$ cat config.mk
export PLATFORM = asap7
export DESIGN_NAME = axis_frame_sink_flat
export DESIGN_NICKNAME = d
export VERILOG_FILES = /design/src/rtl/axis_frame_sink_if.sv /design/src/rtl/axis_frame_sink.sv /design/src/flat_wrapper.sv
export SDC_FILE = /design/constraint.sdc
export NUM_CORES = 2
export LEC_CHECK = 0
export BUFFER_PORTS_ARGS = -buffer_cell BUFx2_ASAP7_75t_R
export CAP_MARGIN = 20
export CORE_MARGIN = 1.5
export CORE_UTILIZATION = 35
export CORNER = TC
export CTS_CLUSTER_SIZE = 16
export DETAILED_ROUTE_END_ITERATION = 12
export HOLD_SLACK_MARGIN = 6.0
export MAX_ROUTING_LAYER = M5
export PLACE_DENSITY_LB_ADDON = 0.1
export SYNTH_ARGS = -nofsm -noshare
export SYNTH_HDL_FRONTEND = slang
export SYNTH_SLANG_ARGS = --single-unit
$ cat constraint.sdc
# times in ps, capacitances in fF
create_clock -name clk -period 320 [get_ports clk]
set_input_delay 16 -clock clk [delete_from_list [all_inputs] [get_ports clk]]
set_output_delay 16 -clock clk [all_outputs]
set_load 1 [all_outputs]
$ cat src/rtl/axis_frame_sink_if.sv
// AXI4-Stream beat bundle shared by the frame sink and its upstream source.
// The master drives the beat; the slave returns tready.
interface axis_frame_sink_if #(
    parameter int DATA_WIDTH = 8,
    parameter int KEEP_WIDTH = DATA_WIDTH / 8,
    parameter int USER_WIDTH = 1
);
    logic [DATA_WIDTH-1:0] tdata;
    logic [KEEP_WIDTH-1:0] tkeep;
    logic                  tvalid;
    logic                  tready;
    logic                  tlast;
    logic [USER_WIDTH-1:0] tuser;

    modport master (
        output tdata,
        output tkeep,
        output tvalid,
        output tlast,
        output tuser,
        input  tready
    );

    modport slave (
        input  tdata,
        input  tkeep,
        input  tvalid,
        input  tlast,
        input  tuser,
        output tready
    );
endinterface

$ cat src/rtl/axis_frame_sink.sv
// AXI4-Stream receive endpoint: stores one frame, publishes a descriptor and
// holds the buffer until the consumer releases it; registered read port.
module axis_frame_sink #(
    parameter int DATA_WIDTH = 8,
    parameter int KEEP_WIDTH = DATA_WIDTH / 8,
    parameter int USER_WIDTH = 1,
    parameter int DEPTH      = 256,
    parameter int ADDR_WIDTH = $clog2(DEPTH)
) (
    input  logic                  clk,
    input  logic                  rstn,
    input  logic                  rstn_local,
    axis_frame_sink_if.slave      s_axis,
    output logic                  frame_valid,
    input  logic                  frame_ready,
    output logic [ADDR_WIDTH:0]   frame_len,
    output logic [KEEP_WIDTH-1:0] frame_keep,
    output logic                  frame_err,
    output logic                  frame_ovf,
    input  logic [ADDR_WIDTH-1:0] rd_addr,
    output logic [DATA_WIDTH-1:0] rd_data
);

    typedef enum logic [0:0] {
        RECV = 1'b0,
        HOLD = 1'b1
    } state_e;

    localparam logic [ADDR_WIDTH:0] DEPTH_CNT = (ADDR_WIDTH + 1)'(DEPTH);
    localparam logic [ADDR_WIDTH:0] ONE_CNT   = (ADDR_WIDTH + 1)'(1);

    state_e                  state_q;
    state_e                  state_d;
    logic                    run_q;
    logic [ADDR_WIDTH:0]     wr_cnt_q;
    logic [ADDR_WIDTH:0]     wr_cnt_d;
    logic                    err_acc_q;
    logic                    err_acc_d;
    logic                    ovf_acc_q;
    logic                    ovf_acc_d;
    logic [ADDR_WIDTH:0]     len_q;
    logic [ADDR_WIDTH:0]     len_d;
    logic [KEEP_WIDTH-1:0]   keep_q;
    logic [KEEP_WIDTH-1:0]   keep_d;
    logic                    ferr_q;
    logic                    ferr_d;
    logic                    fovf_q;
    logic                    fovf_d;
    logic [DATA_WIDTH-1:0]   rd_data_q;
    logic [DATA_WIDTH-1:0]   mem [DEPTH];

    logic                    clr_s;
    logic                    tready_s;
    logic                    accept_s;
    logic                    room_s;
    logic                    store_s;

    // run_q keeps tready low for the cycle the clear is applied
    assign clr_s    = ~rstn | ~rstn_local;
    assign tready_s = (state_q == RECV) & run_q;
    assign accept_s = s_axis.tvalid & tready_s;
    assign room_s   = (wr_cnt_q < DEPTH_CNT);
    assign store_s  = accept_s & room_s;

    assign s_axis.tready = tready_s;
    assign frame_valid   = (state_q == HOLD);
    assign frame_len     = len_q;
    assign frame_keep    = keep_q;
    assign frame_err     = ferr_q;
    assign frame_ovf     = fovf_q;
    assign rd_data       = rd_data_q;

    // Next-state, accumulator and descriptor-latch logic
    always_comb begin
        state_d   = state_q;
        wr_cnt_d  = wr_cnt_q;
        err_acc_d = err_acc_q;
        ovf_acc_d = ovf_acc_q;
        len_d     = len_q;
        keep_d    = keep_q;
        ferr_d    = ferr_q;
        fovf_d    = fovf_q;
        case (state_q)
            RECV: begin
                if (accept_s) begin
                    if (room_s) begin
                        wr_cnt_d = wr_cnt_q + ONE_CNT;
                    end else begin
                        ovf_acc_d = 1'b1;
                    end
                    err_acc_d = err_acc_q | s_axis.tuser[0];
                    if (s_axis.tlast) begin
                        len_d   = wr_cnt_d;
                        keep_d  = s_axis.tkeep;
                        ferr_d  = err_acc_d;
                        fovf_d  = ovf_acc_d;
                        state_d = HOLD;
                    end else begin
                        state_d = RECV;
                    end
                end else begin
                    state_d = RECV;
                end
            end
            HOLD: begin
                if (frame_ready) begin
                    state_d   = RECV;
                    wr_cnt_d  = '0;
                    err_acc_d = 1'b0;
                    ovf_acc_d = 1'b0;
                end else begin
                    state_d = HOLD;
                end
            end
            default: begin
                state_d = RECV;
            end
        endcase
    end

    // Control and descriptor registers; either reset clears them
    always_ff @(posedge clk) begin
        if (clr_s) begin
            state_q   <= RECV;
            run_q     <= 1'b0;
            wr_cnt_q  <= '0;
            err_acc_q <= 1'b0;
            ovf_acc_q <= 1'b0;
            len_q     <= '0;
            keep_q    <= '0;
            ferr_q    <= 1'b0;
            fovf_q    <= 1'b0;
        end else begin
            state_q   <= state_d;
            run_q     <= 1'b1;
            wr_cnt_q  <= wr_cnt_d;
            err_acc_q <= err_acc_d;
            ovf_acc_q <= ovf_acc_d;
            len_q     <= len_d;
            keep_q    <= keep_d;
            ferr_q    <= ferr_d;
            fovf_q    <= fovf_d;
        end
    end

    // Frame buffer write; beats beyond DEPTH are dropped
    always_ff @(posedge clk) begin
        if (store_s) begin
            mem[wr_cnt_q[ADDR_WIDTH-1:0]] <= s_axis.tdata;
        end
    end

    // Registered read port, cleared only by the global reset
    always_ff @(posedge clk) begin
        if (!rstn) begin
            rd_data_q <= '0;
        end else begin
            rd_data_q <= mem[rd_addr];
        end
    end

endmodule

$ cat src/flat_wrapper.sv
// flat-port wrapper written by rule: the top's interface ports become plain ports
module axis_frame_sink_flat 
#(
    parameter int DATA_WIDTH = 8,
    parameter int KEEP_WIDTH = DATA_WIDTH / 8,
    parameter int USER_WIDTH = 1,
    parameter int DEPTH      = 256,
    parameter int ADDR_WIDTH = $clog2(DEPTH)
)
  (clk, rstn, rstn_local, frame_valid, frame_ready, frame_len, frame_keep, frame_err, frame_ovf, rd_addr, rd_data, s_axis_tdata, s_axis_tkeep, s_axis_tvalid, s_axis_tlast, s_axis_tuser, s_axis_tready);
  axis_frame_sink_if #(.DATA_WIDTH(DATA_WIDTH), .KEEP_WIDTH(KEEP_WIDTH), .USER_WIDTH(USER_WIDTH)) s_axis_i ();
  input  logic clk;
  input  logic rstn;
  input  logic rstn_local;
  output logic frame_valid;
  input  logic frame_ready;
  output logic [ADDR_WIDTH:0] frame_len;
  output logic [KEEP_WIDTH-1:0] frame_keep;
  output logic frame_err;
  output logic frame_ovf;
  input  logic [ADDR_WIDTH-1:0] rd_addr;
  output logic [DATA_WIDTH-1:0] rd_data;
  input wire logic [$bits(s_axis_i.tdata)-1:0] s_axis_tdata;
  input wire logic [$bits(s_axis_i.tkeep)-1:0] s_axis_tkeep;
  input wire logic [$bits(s_axis_i.tvalid)-1:0] s_axis_tvalid;
  input wire logic [$bits(s_axis_i.tlast)-1:0] s_axis_tlast;
  input wire logic [$bits(s_axis_i.tuser)-1:0] s_axis_tuser;
  output wire logic [$bits(s_axis_i.tready)-1:0] s_axis_tready;
  assign s_axis_i.tdata = s_axis_tdata;
  assign s_axis_i.tkeep = s_axis_tkeep;
  assign s_axis_i.tvalid = s_axis_tvalid;
  assign s_axis_i.tlast = s_axis_tlast;
  assign s_axis_i.tuser = s_axis_tuser;
  assign s_axis_tready = s_axis_i.tready;
  axis_frame_sink #(.DATA_WIDTH(DATA_WIDTH), .KEEP_WIDTH(KEEP_WIDTH), .USER_WIDTH(USER_WIDTH), .DEPTH(DEPTH), .ADDR_WIDTH(ADDR_WIDTH)) u_core (.clk(clk), .rstn(rstn), .rstn_local(rstn_local), .s_axis(s_axis_i), .frame_valid(frame_valid), .frame_ready(frame_ready), .frame_len(frame_len), .frame_keep(frame_keep), .frame_err(frame_err), .frame_ovf(frame_ovf), .rd_addr(rd_addr), .rd_data(rd_data));
endmodule
# Word-level counts from Yosys, hierarchy flattened
# Memory sizes are Yosys's and may differ from the RTL's. A register that Yosys moved wholly into a read port is not among the register bits.
# Index checks and enable logic that the tools add are counted.
[op_classes]
eq_ne = 2
n_lt_le_gt_ge = 1
reduce_logical = 3
addsub = 1
n_bitwise = 8
mux = 17
[ops]
columns = ["cell", "count"]
rows = [
  ["9-bit 2-to-1 mux", 3],
  ["9-bit one-hot mux with 2 select lines", 1],
  ["1-bit 2-to-1 mux", 10],
  ["9-bit by 1-bit adder with 9-bit output, second input constant", 1],
  ["9-bit less-than comparator, second input constant", 1],
  ["1-bit one-hot mux with 2 select lines", 3],
  ["1-bit bitwise AND", 3],
  ["1-bit inverter", 3],
  ["3-bit AND reduction", 1],
  ["2-bit by 1-bit != test with 1-bit output, second input constant", 1],
  ["2-bit != test, second input constant", 1],
  ["1-bit bitwise OR", 2],
  ["2-bit AND reduction", 1],
  ["1-bit zero test", 1],
]
[totals]
ram_bits = 2048
in_bits = 24
out_inout_bits = 22
memories = 1
reg_bits = 25
[mem_list]
columns = ["memory", "depth", "width", "read_ports", "rd_ports_with_merged_regs", "write_ports", "line_no", "rtl"]
rows = [
  ["u_core.mem", 256, 8, 1, 1, 1, "axis_frame_sink.sv:50", "logic [DATA_WIDTH-1:0] mem [DEPTH];"],
]

# Longest topological paths before layout
[logic_depth]
depth_word = 6
ltp_mapped = 12
depth_no_buf = 8

# Least setup slack after synthesis
# OpenSTA, ideal clock, no wires.
[synth_path]
kind = "flip-flop to flip-flop"
from = "reg u_core.state_q, in the netlist u_core.frame_valid"
to = "mem u_core.mem[145][5]"
stages_incl_launch_ff = 11
arrival_time_ps = 346.8
n_path_buf = 4
setup_time_ps = 18.2
path_slack_ps = -45.0
t_required_ps = 301.8
cell_sequence = "DFFHQNx1 -> AND3x1 -> BUFx2 -> AND4x1 -> AND2x2 -> BUFx3 -> BUFx2 -> NAND2x1 -> BUFx2 -> NAND2x1 -> OA21x2"
[synth_between]
elab_chain_cells = 6
[synth_lines]
columns = ["element", "line_no", "rtl"]
rows = [
  ["start: declaration", "axis_frame_sink.sv:32", "state_e state_q;"],
  ["start signal: assignment", "axis_frame_sink.sv:134", "state_q <= state_d;"],
  ["1-bit inverter (no source line)", "n/a", ""],
  ["1-bit bitwise AND", "axis_frame_sink.sv:60", "assign tready_s = (state_q == RECV) & run_q;"],
  ["1-bit bitwise AND", "axis_frame_sink.sv:61", "assign accept_s = s_axis.tvalid & tready_s;"],
  ["1-bit bitwise AND", "axis_frame_sink.sv:63", "assign store_s = accept_s & room_s;"],
  ["1-bit 2-to-1 mux", "axis_frame_sink.sv:148", "if (store_s) begin"],
  ["1-bit 2-to-1 mux (implied by the code)", "axis_frame_sink.sv:149", "mem[wr_cnt_q[ADDR_WIDTH-1:0]] <= s_axis.tdata;"],
  ["end: declaration", "axis_frame_sink.sv:50", ""],
]
# No other way between the ends.

# Worst setup path after layout
[layout_path]
from = "reg u_core.run_q"
to = "mem u_core.mem[137][3]"
[layout_between]
elab_chain_cells = 5
[layout_lines]
columns = ["element", "line_no", "rtl"]
rows = [
  ["start: declaration", "axis_frame_sink.sv:34", "logic run_q;"],
  ["start signal: assignment", "axis_frame_sink.sv:125", "run_q <= 1'b0;"],
  ["start signal: assignment", "axis_frame_sink.sv:135", "run_q <= 1'b1;"],
  ["1-bit bitwise AND", "axis_frame_sink.sv:60", ""],
  ["1-bit bitwise AND", "axis_frame_sink.sv:61", ""],
  ["1-bit bitwise AND", "axis_frame_sink.sv:63", ""],
  ["1-bit 2-to-1 mux", "axis_frame_sink.sv:148", ""],
  ["1-bit 2-to-1 mux (implied by the code)", "axis_frame_sink.sv:149", ""],
]
# No other way between the ends.

==> results by stage <==
Clock network:
- The H-tree depth reported by CTS is 4.
- The clock reaches the later pin of the worst-skew pair after between 100 and 150 ps.
- The number of buffers on the longest clock path is 4.
- The CTS tree is done.
- Clock-pin slew was measured on the worst setup and hold paths at 14 ps.
- The number of sinks driven by the clock tree is about 2.1k.
- Clock tree synthesis inserted a total of ~150 buffers.
- CTS placed an instance of BUFx16f at the clock tree root.

Power and ir drop:
- The static leakage is 1820 nW.
- IR analysis of the VDD net gives a maximum drop of 6090 uV.
- The power per cell area is just over 10000 mW/mm2.

Route:
- For this block, the via count after detailed routing is about 110k.
- After detailed routing, the average wire length per cell comes to around 3.7 um.
- The number of remaining DRC errors is 0.
- Once detail routing completed, the nets flagged for antenna violations numbered 0.
- The count of routing violations after the opening detailed-route iteration is 2441.
- The via density per instance is 8.49.
- Before antenna repair, the detailed router went through 7 iterations.
- The final layout contains routed wiring with a total length of roughly 46 mm.

Worst setup path:
- The worst register-to-register path ends at u_core.mem[137][3].
- The slowest stage of the critical path is the AND4x2 cell.
- The biggest fanout along the worst timing path is 8.
- The element type at the critical path start is a flip-flop.
- At the worst endpoint, the arrival time is ~470 ps.
- The worst setup path is captured at a flip-flop.
- The most critical setup path has its endpoint at u_core.mem[137][3].
- The required time at the worst-slack endpoint is 424 ps.
- The count of cells along the worst register-to-register path is 10.
- The cell that appears most often on the critical path is BUFx6f.
- The critical register-to-register path startpoint is u_core.run_q.
- The critical path goes through INVx1, AND3x4, AND4x2, AND3x1, BUFx6f, BUFx12f, BUFx6f, NAND2x2, NAND2x1, OA21x2.
- On the worst path, the slowest cell contributes a delay of 53 ps.
- The worst setup path is of the flip-flop to flip-flop kind.
- In this run the worst setup path begins at u_core.run_q.
- Setup slack on the worst reg-to-reg path comes out at -49 ps.

Logic synthesis:
- The number of different library cells in the post-synthesis netlist is 34.
- The post-synthesis area per instance is between 0.1 and 0.15 um2.
- By count the netlist is led by 2081 x DFFHQNx1, 1860 x NAND2x1, 1375 x AO21x1.
- The fraction of synthesized cell area taken by the top area cell type is 0.427.
- The cell count after synthesis came out at around 11k.
- When the netlist entered floorplanning its net count stood at 11.2k.
- Of the total synthesized cell area, the portion taken by full adders, half adders and majority gates is 0.
- By area, the combinational part of the netlist is dominated by compound AO/OA/AOI/OAI gates.
- The post-synthesis register bit count is 2081.
- For this run, asynchronously set or reset flops after synthesis account for 0.
- The cell type with the largest total area after synthesis is DFFHQNx1.
- The sequential share of the synthesized area is 0.427.
- By area the synthesized netlist is led by DFFHQNx1 43%, NAND2x1 11%, AO21x1 8.5%.
- The compound-cell area share of the yosys netlist is 0.261.
- The dominant cell by count in the synthesized netlist is DFFHQNx1.
- The warning count from the yosys run is 1.
- Of the total synthesized cell area, the portion taken by XOR and XNOR cells is 0.000565.
- In the synthesized netlist the dominant register cell turns out to be DFFHQNx1.
- Of the total synthesized cell area, the portion taken by AND, OR, NAND and NOR gates is 0.233.
- The synthesized area is 0.00142 mm2.

Final layout:
- The multi-input combinational cell area is 725 um2.
- The layout has roughly 19k filler cells.
- The net count of the finished layout is roughly 12k.
- The number of antenna diodes in the final layout is 0.
- The core occupancy in the finished layout is 0.404.
- The share of layout cells above drive strength 1 is 0.369.
- The combined flip-flop and latch cell area is 607 um2.
- From synthesis to final layout, the design area changed by 14.9%.

STA:
- At the pin with the least slew margin, the transition time is around 260 ps.
- The total count of hold-check failures in the final report is 0.
- Setup violations remaining at the end of the flow were counted as around 2.0k.
- After layout, the worst setup slack is -49.3 ps.
- The part of the cycle the worst path needs is 1.15.
- The final max-slew violation count is 0.
- The time the worst path needs with I/O delays and setup is about 370 ps.
- Between clock sinks in the finished design, the worst skew comes to around 16 ps.
- For this run, the top clock speed supported by timing is about 2700 MHz.
- Hold is met by ~33 ps.
- The relative slew slack is 0.182.
- Setup repair after global routing could not meet its margin everywhere.

Placement:
- Detailed placement finished with a half-perimeter wire length of 30.6 mm.
- Before CTS, the worst setup slack after placement is -112 ps.
- During placement, the flow inserted port buffers numbering 45.
- Routability-driven placement finished with a final weighted congestion of about 0.65.

Floorplan:
- The number of primary I/O pins is 46.
- For this configuration, the core starts out at a cell density of 0.351.
- Measured along the y axis, the die boundary spans about 67 um.
- Measured along the x axis, the die boundary spans around 67 um.
- The core region is 0.00404 mm2.
- The row count is 235.
- The area of the die is roughly 0.0044 mm2.

Hold path:
- The worst hold path belongs to the class primary input to flip-flop.

Job:
- The tool flagged a number of max-cap violations equal to 0.

GRT:
- Across every metal layer, demand over resource in global routing totals 0.156.
- The wire length of the first global-routing pass is 63.7 mm.
- The total global routing overflow is 0.
- The number of global-route vias before repair is roughly 91k.
- The pin count of the biggest net entering global routing is 57.

Status:
- The flow ran to the end, but the final reports show violations.
- The final reports fail on negative setup slack.
## routing by layer
layer	wire length (um)	share of wire	global-route usage	vias to the layer above
M3	22600	0.49	0.249	5376
M5	933	0.020	0.0173	0
M7	0	0	-	-
M4	3790	0.082	0.0271	463
M2	19000	0.41	0.287	61600
M6	0	0	-	0
M1	-	-	-	38800
## worst min path at each step
stage,depth (start not counted),slack (ps),from,endpoint
floorplan,2,32,frame_ready,u_core.frame_valid
global placement,3,51,frame_ready,u_core.frame_valid
detailed placement,3,51,frame_ready,u_core.frame_valid
CTS,6,7,s_axis_tdata[4],u_core.mem[17][4]
global route,5,23,s_axis_tdata[0],u_core.mem[29][0]
finish,6,33,s_axis_tdata[4],u_core.mem[17][4]
## cells by family after synthesis
kind of cell / Yosys count
DFF: 2081
AOI/OAI and AO/OA: 3551
buffers and inverters: 1781
and+or+nand+nor: 3745
xor gates and xnor gates: 5
## placed cells by master (no fill, tap or decap), types with 4 or more instances in the layout
master,instances
OA33x2,57
AO33x2,14
BUFx3,723
OAI22x1,7
AO32x1,7
AND2x6,13
BUFx16f,18
INVx1,682
NAND2x2,253
BUFx10,18
OA21x2,1078
AOI211x1,143
OAI21x1,30
AND3x4,7
NOR2x1,585
BUFx4f,19
OA211x2,773
AND3x1,642
OR4x1,144
BUFx4,6
BUFx6f,513
NAND2x1,1656
DFFHQNx1,2079
XNOR2x2,5
OA221x2,4
AND2x2,227
OR3x1,42
BUFx12f,84
BUFx24,139
AOI21x1,28
AND2x4,23
OA22x2,7
BUFx2,144
AO21x1,1375
AO221x1,25
NOR2x2,8
OR2x2,182
BUFx8,11
AND3x2,5
AND4x1,9
## what timing repair did
item / CTS / global route
cloned: 108 / 13
hold endpoints to repair: 1889 / 0
hold buffers: 96 / 0
setup endpoints to repair: 2041 / 2008
pin swaps: 78 / 37
setup buffers: 101 / 44
resized for setup: 491 / 140
## power breakdown
part	switching, mW	internal [mW]	leakage (nW)
registers	0.0123	7.74	444
clock network	2.95	4.69	110
logic	0.755	0.523	1270
total	3.72	13.0	1820
## layout make-up
cell class / count / area share
timing repair buffer: 1518 / 0.110
clock inverter: 8 / 0.00175
multi-input combinational: 7359 / 0.445
inverter: 688 / 0.0186
clock buffer: 157 / 0.0402
sequential: 2081 / 0.372
tap: 707 / 0.0126
## critical path, delay by kind of cell, from the launching register on
kind | cells | cell delay, ps
AO/OA/AOI/OAI | 1 | 24
buffers and inverters | 4 | 85
AND/OR/NAND/NOR | 5 | 165
flip-flops | 1 | 48
## state kept, by name (all words and copies together) (netlist names)
name,flops
u_core.rd_data,8
u_core.err_acc_q,1
u_core.frame_keep,1
u_core.frame_ovf,1
u_core.mem,2048
u_core.frame_len,9
u_core.wr_cnt_q,9
u_core.frame_valid,1
u_core.ovf_acc_q,1
u_core.run_q,1
u_core.frame_err,1
## metrics by stage
stage / TNS (ps) / cell area, um2 / power [mW] / cells
floorplan: -58.9 / 1430 / 8.81 / 11200
global placement: -42004 / 1500 / 9.22 / 12000
detailed placement: -43479 / 1500 / 9.22 / 12000
CTS: -27419 / 1620 / 16.7 / 12500
global route: -60496 / 1630 / 17.0 / 12500
finish: -45384 / 1630 / 16.7 / 12500
Note: power is estimated with default switching activity, not from simulation.
